$ cat config.mk
export PLATFORM = ihp-sg13g2
export DESIGN_NAME = lsu_mem_ctrl_way0
export DESIGN_NICKNAME = d
export VERILOG_FILES = /design/src/rtl/lsu_mem_ctrl_way0_pkg.sv /design/src/rtl/lsu_mem_ctrl_way0_load_align.sv /design/src/rtl/lsu_mem_ctrl_way0.sv
export SDC_FILE = /design/constraint.sdc
export NUM_CORES = 1
export LEC_CHECK = 0
export BUFFER_PORTS_ARGS = -buffer_cell sg13g2_buf_2
export CAP_MARGIN = 15
export CORE_ASPECT_RATIO = 2
export CORE_MARGIN = 24
export CORE_UTILIZATION = 35
export DETAILED_ROUTE_END_ITERATION = 12
export PLACE_DENSITY_LB_ADDON = 0.15
export SYNTH_ARGS = -nofsm -noshare
export SYNTH_HDL_FRONTEND = slang
export SYNTH_SLANG_ARGS = --single-unit
$ cat constraint.sdc
create_clock -name clk -period 2.4 [get_ports clk]
set_clock_uncertainty 0.1 [all_clocks]
set_input_delay 0.48 -clock clk [delete_from_list [all_inputs] [get_ports clk]]
set_output_delay 0.48 -clock clk [all_outputs]
set_load 0.02 [all_outputs]
$ cat src/rtl/lsu_mem_ctrl_way0_pkg.sv
// rtl/lsu_mem_ctrl_way0_pkg.sv - shared types and constants for the way0 memory-access controller
package lsu_mem_ctrl_way0_pkg;

  typedef enum logic [2:0] {
    S_IDLE    = 3'd0,
    S_RD_ADDR = 3'd1,
    S_RD_DATA = 3'd2,
    S_WR_REQ  = 3'd3,
    S_WR_RESP = 3'd4
  } mem_state_t;

  localparam logic [2:0] F3_LB  = 3'b000;
  localparam logic [2:0] F3_LH  = 3'b001;
  localparam logic [2:0] F3_LW  = 3'b010;
  localparam logic [2:0] F3_LD  = 3'b011;
  localparam logic [2:0] F3_LBU = 3'b100;
  localparam logic [2:0] F3_LHU = 3'b101;
  localparam logic [2:0] F3_LWU = 3'b110;

  localparam logic [2:0] WR_DONE = 3'b111;

endpackage

$ cat src/rtl/lsu_mem_ctrl_way0_load_align.sv
// rtl/lsu_mem_ctrl_way0_load_align.sv - shifts an 8-byte read lane by the address offset and extends per funct3
module lsu_mem_ctrl_way0_load_align
  import lsu_mem_ctrl_way0_pkg::*;
#(
  parameter int DATA_W = 64
) (
  input  logic [DATA_W-1:0] rdata_i,
  input  logic [2:0]        offset_i,
  input  logic [2:0]        funct3_i,
  output logic [DATA_W-1:0] data_o
);

  logic [DATA_W-1:0] shifted;

  // Bytes shifted in from above the lane are zero; extension is applied afterwards.
  assign shifted = rdata_i >> {offset_i, 3'b000};

  always_comb begin
    data_o = '0;
    case (funct3_i)
      F3_LB:   data_o = {{(DATA_W-8){shifted[7]}}, shifted[7:0]};
      F3_LH:   data_o = {{(DATA_W-16){shifted[15]}}, shifted[15:0]};
      F3_LW:   data_o = {{(DATA_W-32){shifted[31]}}, shifted[31:0]};
      F3_LD:   data_o = shifted;
      F3_LBU:  data_o = {{(DATA_W-8){1'b0}}, shifted[7:0]};
      F3_LHU:  data_o = {{(DATA_W-16){1'b0}}, shifted[15:0]};
      F3_LWU:  data_o = {{(DATA_W-32){1'b0}}, shifted[31:0]};
      default: data_o = '0;
    endcase
  end

endmodule

$ cat src/rtl/lsu_mem_ctrl_way0.sv
// rtl/lsu_mem_ctrl_way0.sv - way0 load/store bus controller driving valid/ready data RAM transactions
module lsu_mem_ctrl_way0
  import lsu_mem_ctrl_way0_pkg::*;
#(
  parameter int ADDR_W = 32,
  parameter int DATA_W = 64,
  parameter int MASK_W = 4
) (
  input  logic              clk,
  input  logic              reset_n,
  input  logic              req_valid_i,
  input  logic [ADDR_W-1:0] readAddr_i,
  input  logic [ADDR_W-1:0] writeAddr_i,
  input  logic [DATA_W-1:0] writeData_i,
  input  logic [MASK_W-1:0] writeMask_i,
  input  logic [2:0]        funct3_i,
  output logic              mem_arvalid_o,
  output logic [ADDR_W-1:0] mem_araddr_o,
  input  logic              mem_arready_i,
  input  logic              mem_rvalid_i,
  input  logic [DATA_W-1:0] mem_rdata_i,
  output logic              mem_rready_o,
  output logic              mem_awvalid_o,
  output logic [ADDR_W-1:0] mem_awaddr_o,
  input  logic              mem_awready_i,
  output logic              mem_wvalid_o,
  output logic [DATA_W-1:0] mem_wdata_o,
  output logic [MASK_W-1:0] mem_wmask_o,
  input  logic              mem_wready_i,
  input  logic              mem_bvalid_i,
  output logic              mem_bready_o,
  output logic              dataOk_o,
  output logic [DATA_W-1:0] rdData_o,
  output logic [2:0]        writeState_o
);

  mem_state_t        state_q, state_d;
  logic [ADDR_W-1:0] addr_q, addr_d;
  logic [DATA_W-1:0] wdata_q, wdata_d;
  logic [MASK_W-1:0] wmask_q, wmask_d;
  logic [2:0]        funct3_q, funct3_d;
  logic [2:0]        wr_state_q, wr_state_d;
  logic              data_ok_q, data_ok_d;
  logic [DATA_W-1:0] rd_data_q, rd_data_d;
  logic [DATA_W-1:0] load_data;
  logic              can_accept;

  lsu_mem_ctrl_way0_load_align #(.DATA_W(DATA_W)) u_load_align (
    .rdata_i  (mem_rdata_i),
    .offset_i (addr_q[2:0]),
    .funct3_i (funct3_q),
    .data_o   (load_data)
  );

  // The completion cycle still sits in IDLE but must not take a new request.
  assign can_accept = req_valid_i && !data_ok_q && (wr_state_q != WR_DONE);

  always_comb begin
    state_d    = state_q;
    addr_d     = addr_q;
    wdata_d    = wdata_q;
    wmask_d    = wmask_q;
    funct3_d   = funct3_q;
    wr_state_d = wr_state_q;
    data_ok_d  = 1'b0;
    rd_data_d  = rd_data_q;
    case (state_q)
      S_IDLE: begin
        wr_state_d = 3'b000;
        if (can_accept) begin
          if (readAddr_i != '0) begin
            addr_d   = readAddr_i;
            funct3_d = funct3_i;
            state_d  = S_RD_ADDR;
          end else if (writeAddr_i != '0) begin
            addr_d  = writeAddr_i;
            wdata_d = writeData_i;
            wmask_d = writeMask_i;
            state_d = S_WR_REQ;
          end
        end
      end
      S_RD_ADDR: begin
        if (mem_arready_i) state_d = S_RD_DATA;
      end
      S_RD_DATA: begin
        if (mem_rvalid_i) begin
          rd_data_d = load_data;
          data_ok_d = 1'b1;
          state_d   = S_IDLE;
        end
      end
      S_WR_REQ: begin
        // AW and W complete independently; a ready seen after its own handshake is harmless.
        wr_state_d[0] = wr_state_q[0] | mem_awready_i;
        wr_state_d[1] = wr_state_q[1] | mem_wready_i;
        if (wr_state_d[0] && wr_state_d[1]) state_d = S_WR_RESP;
      end
      S_WR_RESP: begin
        if (mem_bvalid_i) begin
          wr_state_d = WR_DONE;
          state_d    = S_IDLE;
        end
      end
      default: state_d = S_IDLE;
    endcase
  end

  always_ff @(posedge clk or negedge reset_n) begin
    if (!reset_n) begin
      state_q    <= S_IDLE;
      addr_q     <= '0;
      wdata_q    <= '0;
      wmask_q    <= '0;
      funct3_q   <= '0;
      wr_state_q <= '0;
      data_ok_q  <= 1'b0;
      rd_data_q  <= '0;
    end else begin
      state_q    <= state_d;
      addr_q     <= addr_d;
      wdata_q    <= wdata_d;
      wmask_q    <= wmask_d;
      funct3_q   <= funct3_d;
      wr_state_q <= wr_state_d;
      data_ok_q  <= data_ok_d;
      rd_data_q  <= rd_data_d;
    end
  end

  assign mem_arvalid_o = (state_q == S_RD_ADDR);
  assign mem_araddr_o  = addr_q;
  assign mem_rready_o  = (state_q == S_RD_DATA);
  assign mem_awvalid_o = (state_q == S_WR_REQ) && !wr_state_q[0];
  assign mem_awaddr_o  = addr_q;
  assign mem_wvalid_o  = (state_q == S_WR_REQ) && !wr_state_q[1];
  assign mem_wdata_o   = wdata_q;
  assign mem_wmask_o   = wmask_q;
  assign mem_bready_o  = (state_q == S_WR_RESP);
  assign dataOk_o      = data_ok_q;
  assign rdData_o      = rd_data_q;
  assign writeState_o  = wr_state_q;

endmodule

==> impl_metrics.ini, run 1 <==
[detailed_routing]
vias = 8458
final_antenna_net_count = 0
avgViaCountPerCell = 6.22
route.detailed.drc = 0
wl_mm = 54.1
routedWlPerCell_um = 39.8
first_pass_iters = 5
drt_iter0_drc = 492

[timing]
drv_slew = 0
hold_violations = 0
setup_violations = 0
period_share_pct = 81.5
rsz0062_at_grt = no
worst_slack_ns = 0.444
tns_ns = 0
tightestPinTransition_ns = 0.515
drv_fanout = 1
period_minus_slack_ns = 1.96
max-slew-margin-rel_pct = 79.4
max_freq_ghz = 0.511

[power_and_ir_drop]
seq_power_share_pct = 38.7
p_int_mw = 10.0
irDropWorstVdd_mv = 8.38
netSwitchingPower_mw = 4.10
combPwrFrac_pct = 32.2
p_per_area_mw_per_mm2 = 622
swShare_pct = 29.0
power_leakage_nw = 1710
p_clk_share_pct = 29.1

[cts]
cts_resized = 0
cts_tree = built
clockBufferDepth = 3
htreeDepth = 5
hold_buffers = 0
cts-root-buf = buf_16
cts-buffers-inserted = 49
cts_setup_buffers = 0
clk_latency_ns = 0.30
clkTransAtPathRegs_ns = 0.02
cts_sinks = 174

[setup_path]
critPathMaxFanout = 8
end_kind = register
critPathLaunchType = register
crit_type = reg -> reg
arrival_ns = 2.02
cp.required_ns = 2.46

[die]
nWellTaps = 0
rows = 81
fp.dieH_um = 358
start_util_pct = 35.5
core_mm2 = 0.0473
die_w_um = 203
io_pins = 412
die_area_mm2 = 0.0727

[global_route]
grt_pass1_vias = 8970
grt-ovfl-total = 0
grt_usage_pct = 9.78
grt_pass1_wl_mm = 75.5
antenna_found_initial = 0
grt_max_degree = 17

[layout]
final_common_cell = buf_2
utilization_pct = 47.9
layout_common_cells = 418 x buf_2, 174 x dfrbpq_1, 167 x mux2_1
area_growth_pct = 34.9
antenna_cells = 0
fin_area_mm2 = 0.0227
nets = 1555
drive_above_1_share_pct = 34.9

[placed_design]
dp_hpwl_mm = 45.9
io_buffers = 411
placed_cell_area_mm2 = 0.0204
place_congestion = 0.619
dp_slack_ns = 0.229

[yosys]
synth-seq-cells = 174
syn_inst = 869
synth.avg_cell_area_um2 = 19.4
syn_nets = 1076
synth_top_cell_by_area = dfrbpq_1
yosysWarnings = 1
yosysTopAreaCellShare_pct = 50.7
ys_seq_area_share_pct = 50.7
synth_area_leaders = dfrbpq_1 51%, mux2_1 18%, a22oi_1 5.2%
netlist_area_mm2 = 0.0168
synth.distinct_cells = 27

[min_path]
hold_path_class = reg -> reg

[run_status]
violations = fanout limit
status = complete, but fails checks

[job]
cap_violations = 0
==> layer usage <==
metal   vias up  wire length (um)  GRT usage, %
Metal5        -                35             0
Metal4        7              2140         0.418
Metal3      207             27700          17.4
Metal2     4090             24200          21.7
Metal1     4154                 -             -
==> path summary, 6_finish.rpt <==
check                                       startpoint                  endpoint  slack, ns  cells after the start
max in group asynchronous                      reset_n  rdData_o[61]$_DFFE_PN0P_       1.23                      4
setup / recovery           mem_araddr_o[1]$_DFFE_PN0P_  rdData_o[40]$_DFFE_PN0P_       0.44                      8
hold / removal                 rdData_o[3]$_DFFE_PN0P_   rdData_o[3]$_DFFE_PN0P_       0.18                      2
hold reg to reg                rdData_o[3]$_DFFE_PN0P_   rdData_o[3]$_DFFE_PN0P_       0.18                      2
setup reg to reg           mem_araddr_o[1]$_DFFE_PN0P_  rdData_o[40]$_DFFE_PN0P_       0.44                      8
min in group asynchronous                      reset_n  rdData_o[34]$_DFFE_PN0P_       0.34                      1
==> stage by stage <==
step	std cells	hold WS (ns)	total power, mW
after floorplan	869	0.215	8.33
after detailed placement	1297	0.177	10.1
after global routing	1360	0.198	14.7
after CTS	1360	0.184	14.2
after global placement	1297	0.173	10.1
final	1360	0.182	14.1
==> logic make-up (layout without fill, tap and decap cells) <==
family,after synthesis,count (layout),share of synthesized area (%)
AOI/OAI and AO/OA,166,166,10.6
muxes,179,179,20.7
DFF,174,174,50.7
buffers and inverters,158,649,8.39
and+or+nand+nor,192,192,9.59
==> power by group through the flow <==
| stage | logic (mW) | registers, mW | clock network (mW) |
|---|---|---|---|
| global placement | 4.58 | 5.47 | 0 |
| detailed placement | 4.59 | 5.48 | 0 |
| finish | 4.54 | 5.46 | 4.11 |
| CTS | 4.59 | 5.47 | 4.15 |
| global route | 4.92 | 5.54 | 4.27 |
| floorplan | 2.52 | 5.81 | 0 |
==> flip-flops by register name, summed over array words and instances (netlist names) <==
| name | cells |
|---|---|
| mem_wdata_o | 64 |
| rdData_o | 64 |
| mem_araddr_o | 32 |
| mem_wmask_o | 4 |
| funct3_q | 3 |
| state_q | 3 |
| writeState_o | 3 |
| dataOk_o | 1 |
==> cell type report <==
type | instances | area [um^2]
timing repair buffer | 524 | 4640
inverter | 62 | 337
sequential | 174 | 8520
fill | 2757 | 24600
multi-input combinational | 537 | 6890
clock buffer | 49 | 2220
clock inverter | 14 | 76.2
==> cells in the mapped netlist <==
| library cell | n |
|---|---|
| buf_16 | 4 |
| o21ai_1 | 30 |
| nand4_1 | 4 |
| nand3b_1 | 2 |
| mux2_1 | 167 |
| dfrbpq_1 | 174 |
| inv_1 | 62 |
| nor3_1 | 9 |
| a21oi_1 | 20 |
| nor2_1 | 32 |
| nor2b_1 | 14 |
| buf_4 | 6 |
| a221oi_1 | 2 |
| a21oi_2 | 1 |
| nor3_2 | 1 |
| buf_2 | 10 |
| nand3_1 | 4 |
| nand2_1 | 68 |
| buf_1 | 66 |
| nor4_1 | 17 |
| or2_1 | 11 |
| mux4_1 | 12 |
| a22oi_1 | 80 |
| nand2b_1 | 17 |
| and2_1 | 13 |
| a21o_1 | 33 |
| buf_8 | 10 |
==> worst max-delay path: stages (launching register included) <==
cell and delay, ns:
dfrbpq_1 0.28, buf_1 0.17, mux2_1 0.22, mux4_1 0.28, a21o_1 0.15, a221oi_1 0.10
buf_2 0.20, buf_1 0.22, a22oi_1 0.10
No activity file was read; power rests on OpenSTA's default activity.
==> inputs of run 2 (changes only) <==
==> constraint.sdc (replaced) <==
create_clock -name clk -period 1.7 [get_ports clk]
set_clock_uncertainty 0.1 [all_clocks]
set_input_delay 0.34 -clock clk [delete_from_list [all_inputs] [get_ports clk]]
set_output_delay 0.34 -clock clk [all_outputs]
set_load 0.02 [all_outputs]
==> impl_metrics.ini, run 2 (same netlist as run 1, synthesis figures left out) <==
[run_status]
status = complete, but fails checks
violations = fanout limit

[power_and_ir_drop]
seq_power_share_pct = 38.2
swShare_pct = 28.9
power_leakage_nw = 1680
p_int_mw = 14.3
p_per_area_mw_per_mm2 = 856
combPwrFrac_pct = 33.0
power_mw = 20.2
irDropWorstVdd_mv = 12.8
p_clk_share_pct = 28.9
netSwitchingPower_mw = 5.82

[min_path]
hold_path_class = in -> reg

[timing]
max_freq_ghz = 0.622
drv_slew = 0
period_share_pct = 94.5
hold_violations = 0
max-slew-margin-rel_pct = 85.8
rsz0062_at_grt = no
drv_fanout = 1
tightestPinTransition_ns = 0.356
worst_slack_ns = 0.0931
period_minus_slack_ns = 1.61
setup_violations = 0

[die]
start_util_pct = 35.5
fp.dieH_um = 358
core_mm2 = 0.0473
die_w_um = 203
nWellTaps = 0
rows = 81
die_area_mm2 = 0.0727
io_pins = 412

[detailed_routing]
wl_mm = 54.8
vias = 8476
drt_iter0_drc = 472
wl_metal4_mm = 2.02
final_antenna_net_count = 0
avgViaCountPerCell = 5.94
first_pass_iters = 4
route.detailed.drc = 0
wl_metal2_mm = 25.3
dr_wl_metal3_mm = 27.4
routedWlPerCell_um = 38.4

[global_route]
grt_usage_pct = 9.86
grt_pass1_vias = 9161
antenna_found_initial = 0
grt_pass1_wl_mm = 76.5
grt-ovfl-total = 0
grt_max_degree = 17

[layout]
final_common_cell = buf_2
nets = 1621
drive_above_1_share_pct = 36.6
utilization_pct = 49.8
layout_common_cells = 442 x buf_2, 173 x dfrbpq_1, 167 x mux2_1
antenna_cells = 0
area_growth_pct = 40.1

[placed_design]
io_buffers = 411
dp_hpwl_mm = 46.9
place_congestion = 0.621
dp_slack_ns = -0.198

[setup_path]
slowest_delay_ns = 0.20
cp_common_cell = buf_2
crit_type = in -> reg
r2r_slack_ns = 0.11
arrival_ns = 1.68
critPathMaxFanout = 8
critPathLaunchType = primary input
cp.required_ns = 1.78
end_kind = register
cp_cell_sequence = buf_2 > nor4_1 > nand4_1 > buf_2 > or2_1 > nor3_1 > buf_4 > buf_8 > buf_1 > mux2_1
slowest_stage = nor4_1

[cts]
clockBufferDepth = 3
htreeDepth = 5
hold_buffers = 0
clk_latency_ns = 0.29
cts-buffers-inserted = 49
cts-root-buf = buf_16
cts_sinks = 174
cts_tree = built
clkTransAtPathRegs_ns = 0.02

[job]
cap_violations = 0
## run 2: changes by cell type in the layout (fill, tap and decap cells not counted), moves of 3 or more
| cell | change |
|---|---|
| buf_2 | +24 |
| buf_1 | +21 |
| buf_8 | +12 |
| buf_4 | +6 |
| buf_16 | +3 |
## run 2: through the flow
stage / std cells / TNS, ns / hold slack, ns / instance area [um^2]
final: 1426 / 0 / 0.133 / 23600
after global routing: 1426 / 0 / 0.0885 / 23600
after CTS: 1425 / 0 / 0.0896 / 23500
after detailed placement: 1362 / -10.45 / 0.176 / 21200
after global placement: 1362 / -9.65 / 0.177 / 21200
after floorplan: 869 / 0 / 0.215 / 16800
## run 2: path summary, 6_finish.rpt
| check | from | to | cells after the start |
|---|---|---|---|
| min reg2reg | rdData_o[1]$_DFFE_PN0P_ | rdData_o[1]$_DFFE_PN0P_ | 2 |
| max | readAddr_i[9] | mem_wdata_o[15]$_DFFE_PN0P_ | 10 |
| max in group asynchronous | reset_n | mem_wdata_o[57]$_DFFE_PN0P_ | 3 |
| max reg2reg | mem_araddr_o[1]$_DFFE_PN0P_ | rdData_o[57]$_DFFE_PN0P_ | 8 |
| min | writeData_i[18] | mem_wdata_o[18]$_DFFE_PN0P_ | 2 |
| min in group asynchronous | reset_n | mem_wdata_o[29]$_DFFE_PN0P_ | 1 |
## run 2: final cells by class
type | instances | area [um^2]
Multi-Input combinational cell | 537 | 6890
Timing Repair Buffer | 590 | 5520
Clock inverter | 14 | 76.2
Sequential cell | 174 | 8530
Inverter | 62 | 337
Clock buffer | 49 | 2220
Fill cell | 2716 | 23800
## run 2: metal layers
metal | vias up | track usage [%] | share of wire, %
Metal1 | 4284 | - | -
Metal2 | 4009 | 22.4 | 46
Metal3 | 183 | 17.0 | 50
Metal4 | 0 | 0.679 | 3.7
Metal5 | - | 0 | 0
## run 2: worst max-delay path: cells and delay by family
kind / cells / cell delay (ns)
buf+inv: 5 / 0.58
mux: 1 / 0.17
simple gates: 4 / 0.59
## run 2: power groups by stage
stage	Combinational, mW	Sequential, mW	Clock (mW)
after floorplan	3.56	8.20	0
after global placement	6.69	7.71	0
after detailed placement	6.70	7.74	0
after CTS	6.71	7.71	5.86
after global routing	7.21	7.81	6.04
final	6.65	7.70	5.82
## run 2: what timing repair did
item / in CTS / in global routing
endpoints found under the setup margin: 0 / 20
setup buffers: 0 / 1
resized for setup: 0 / 5
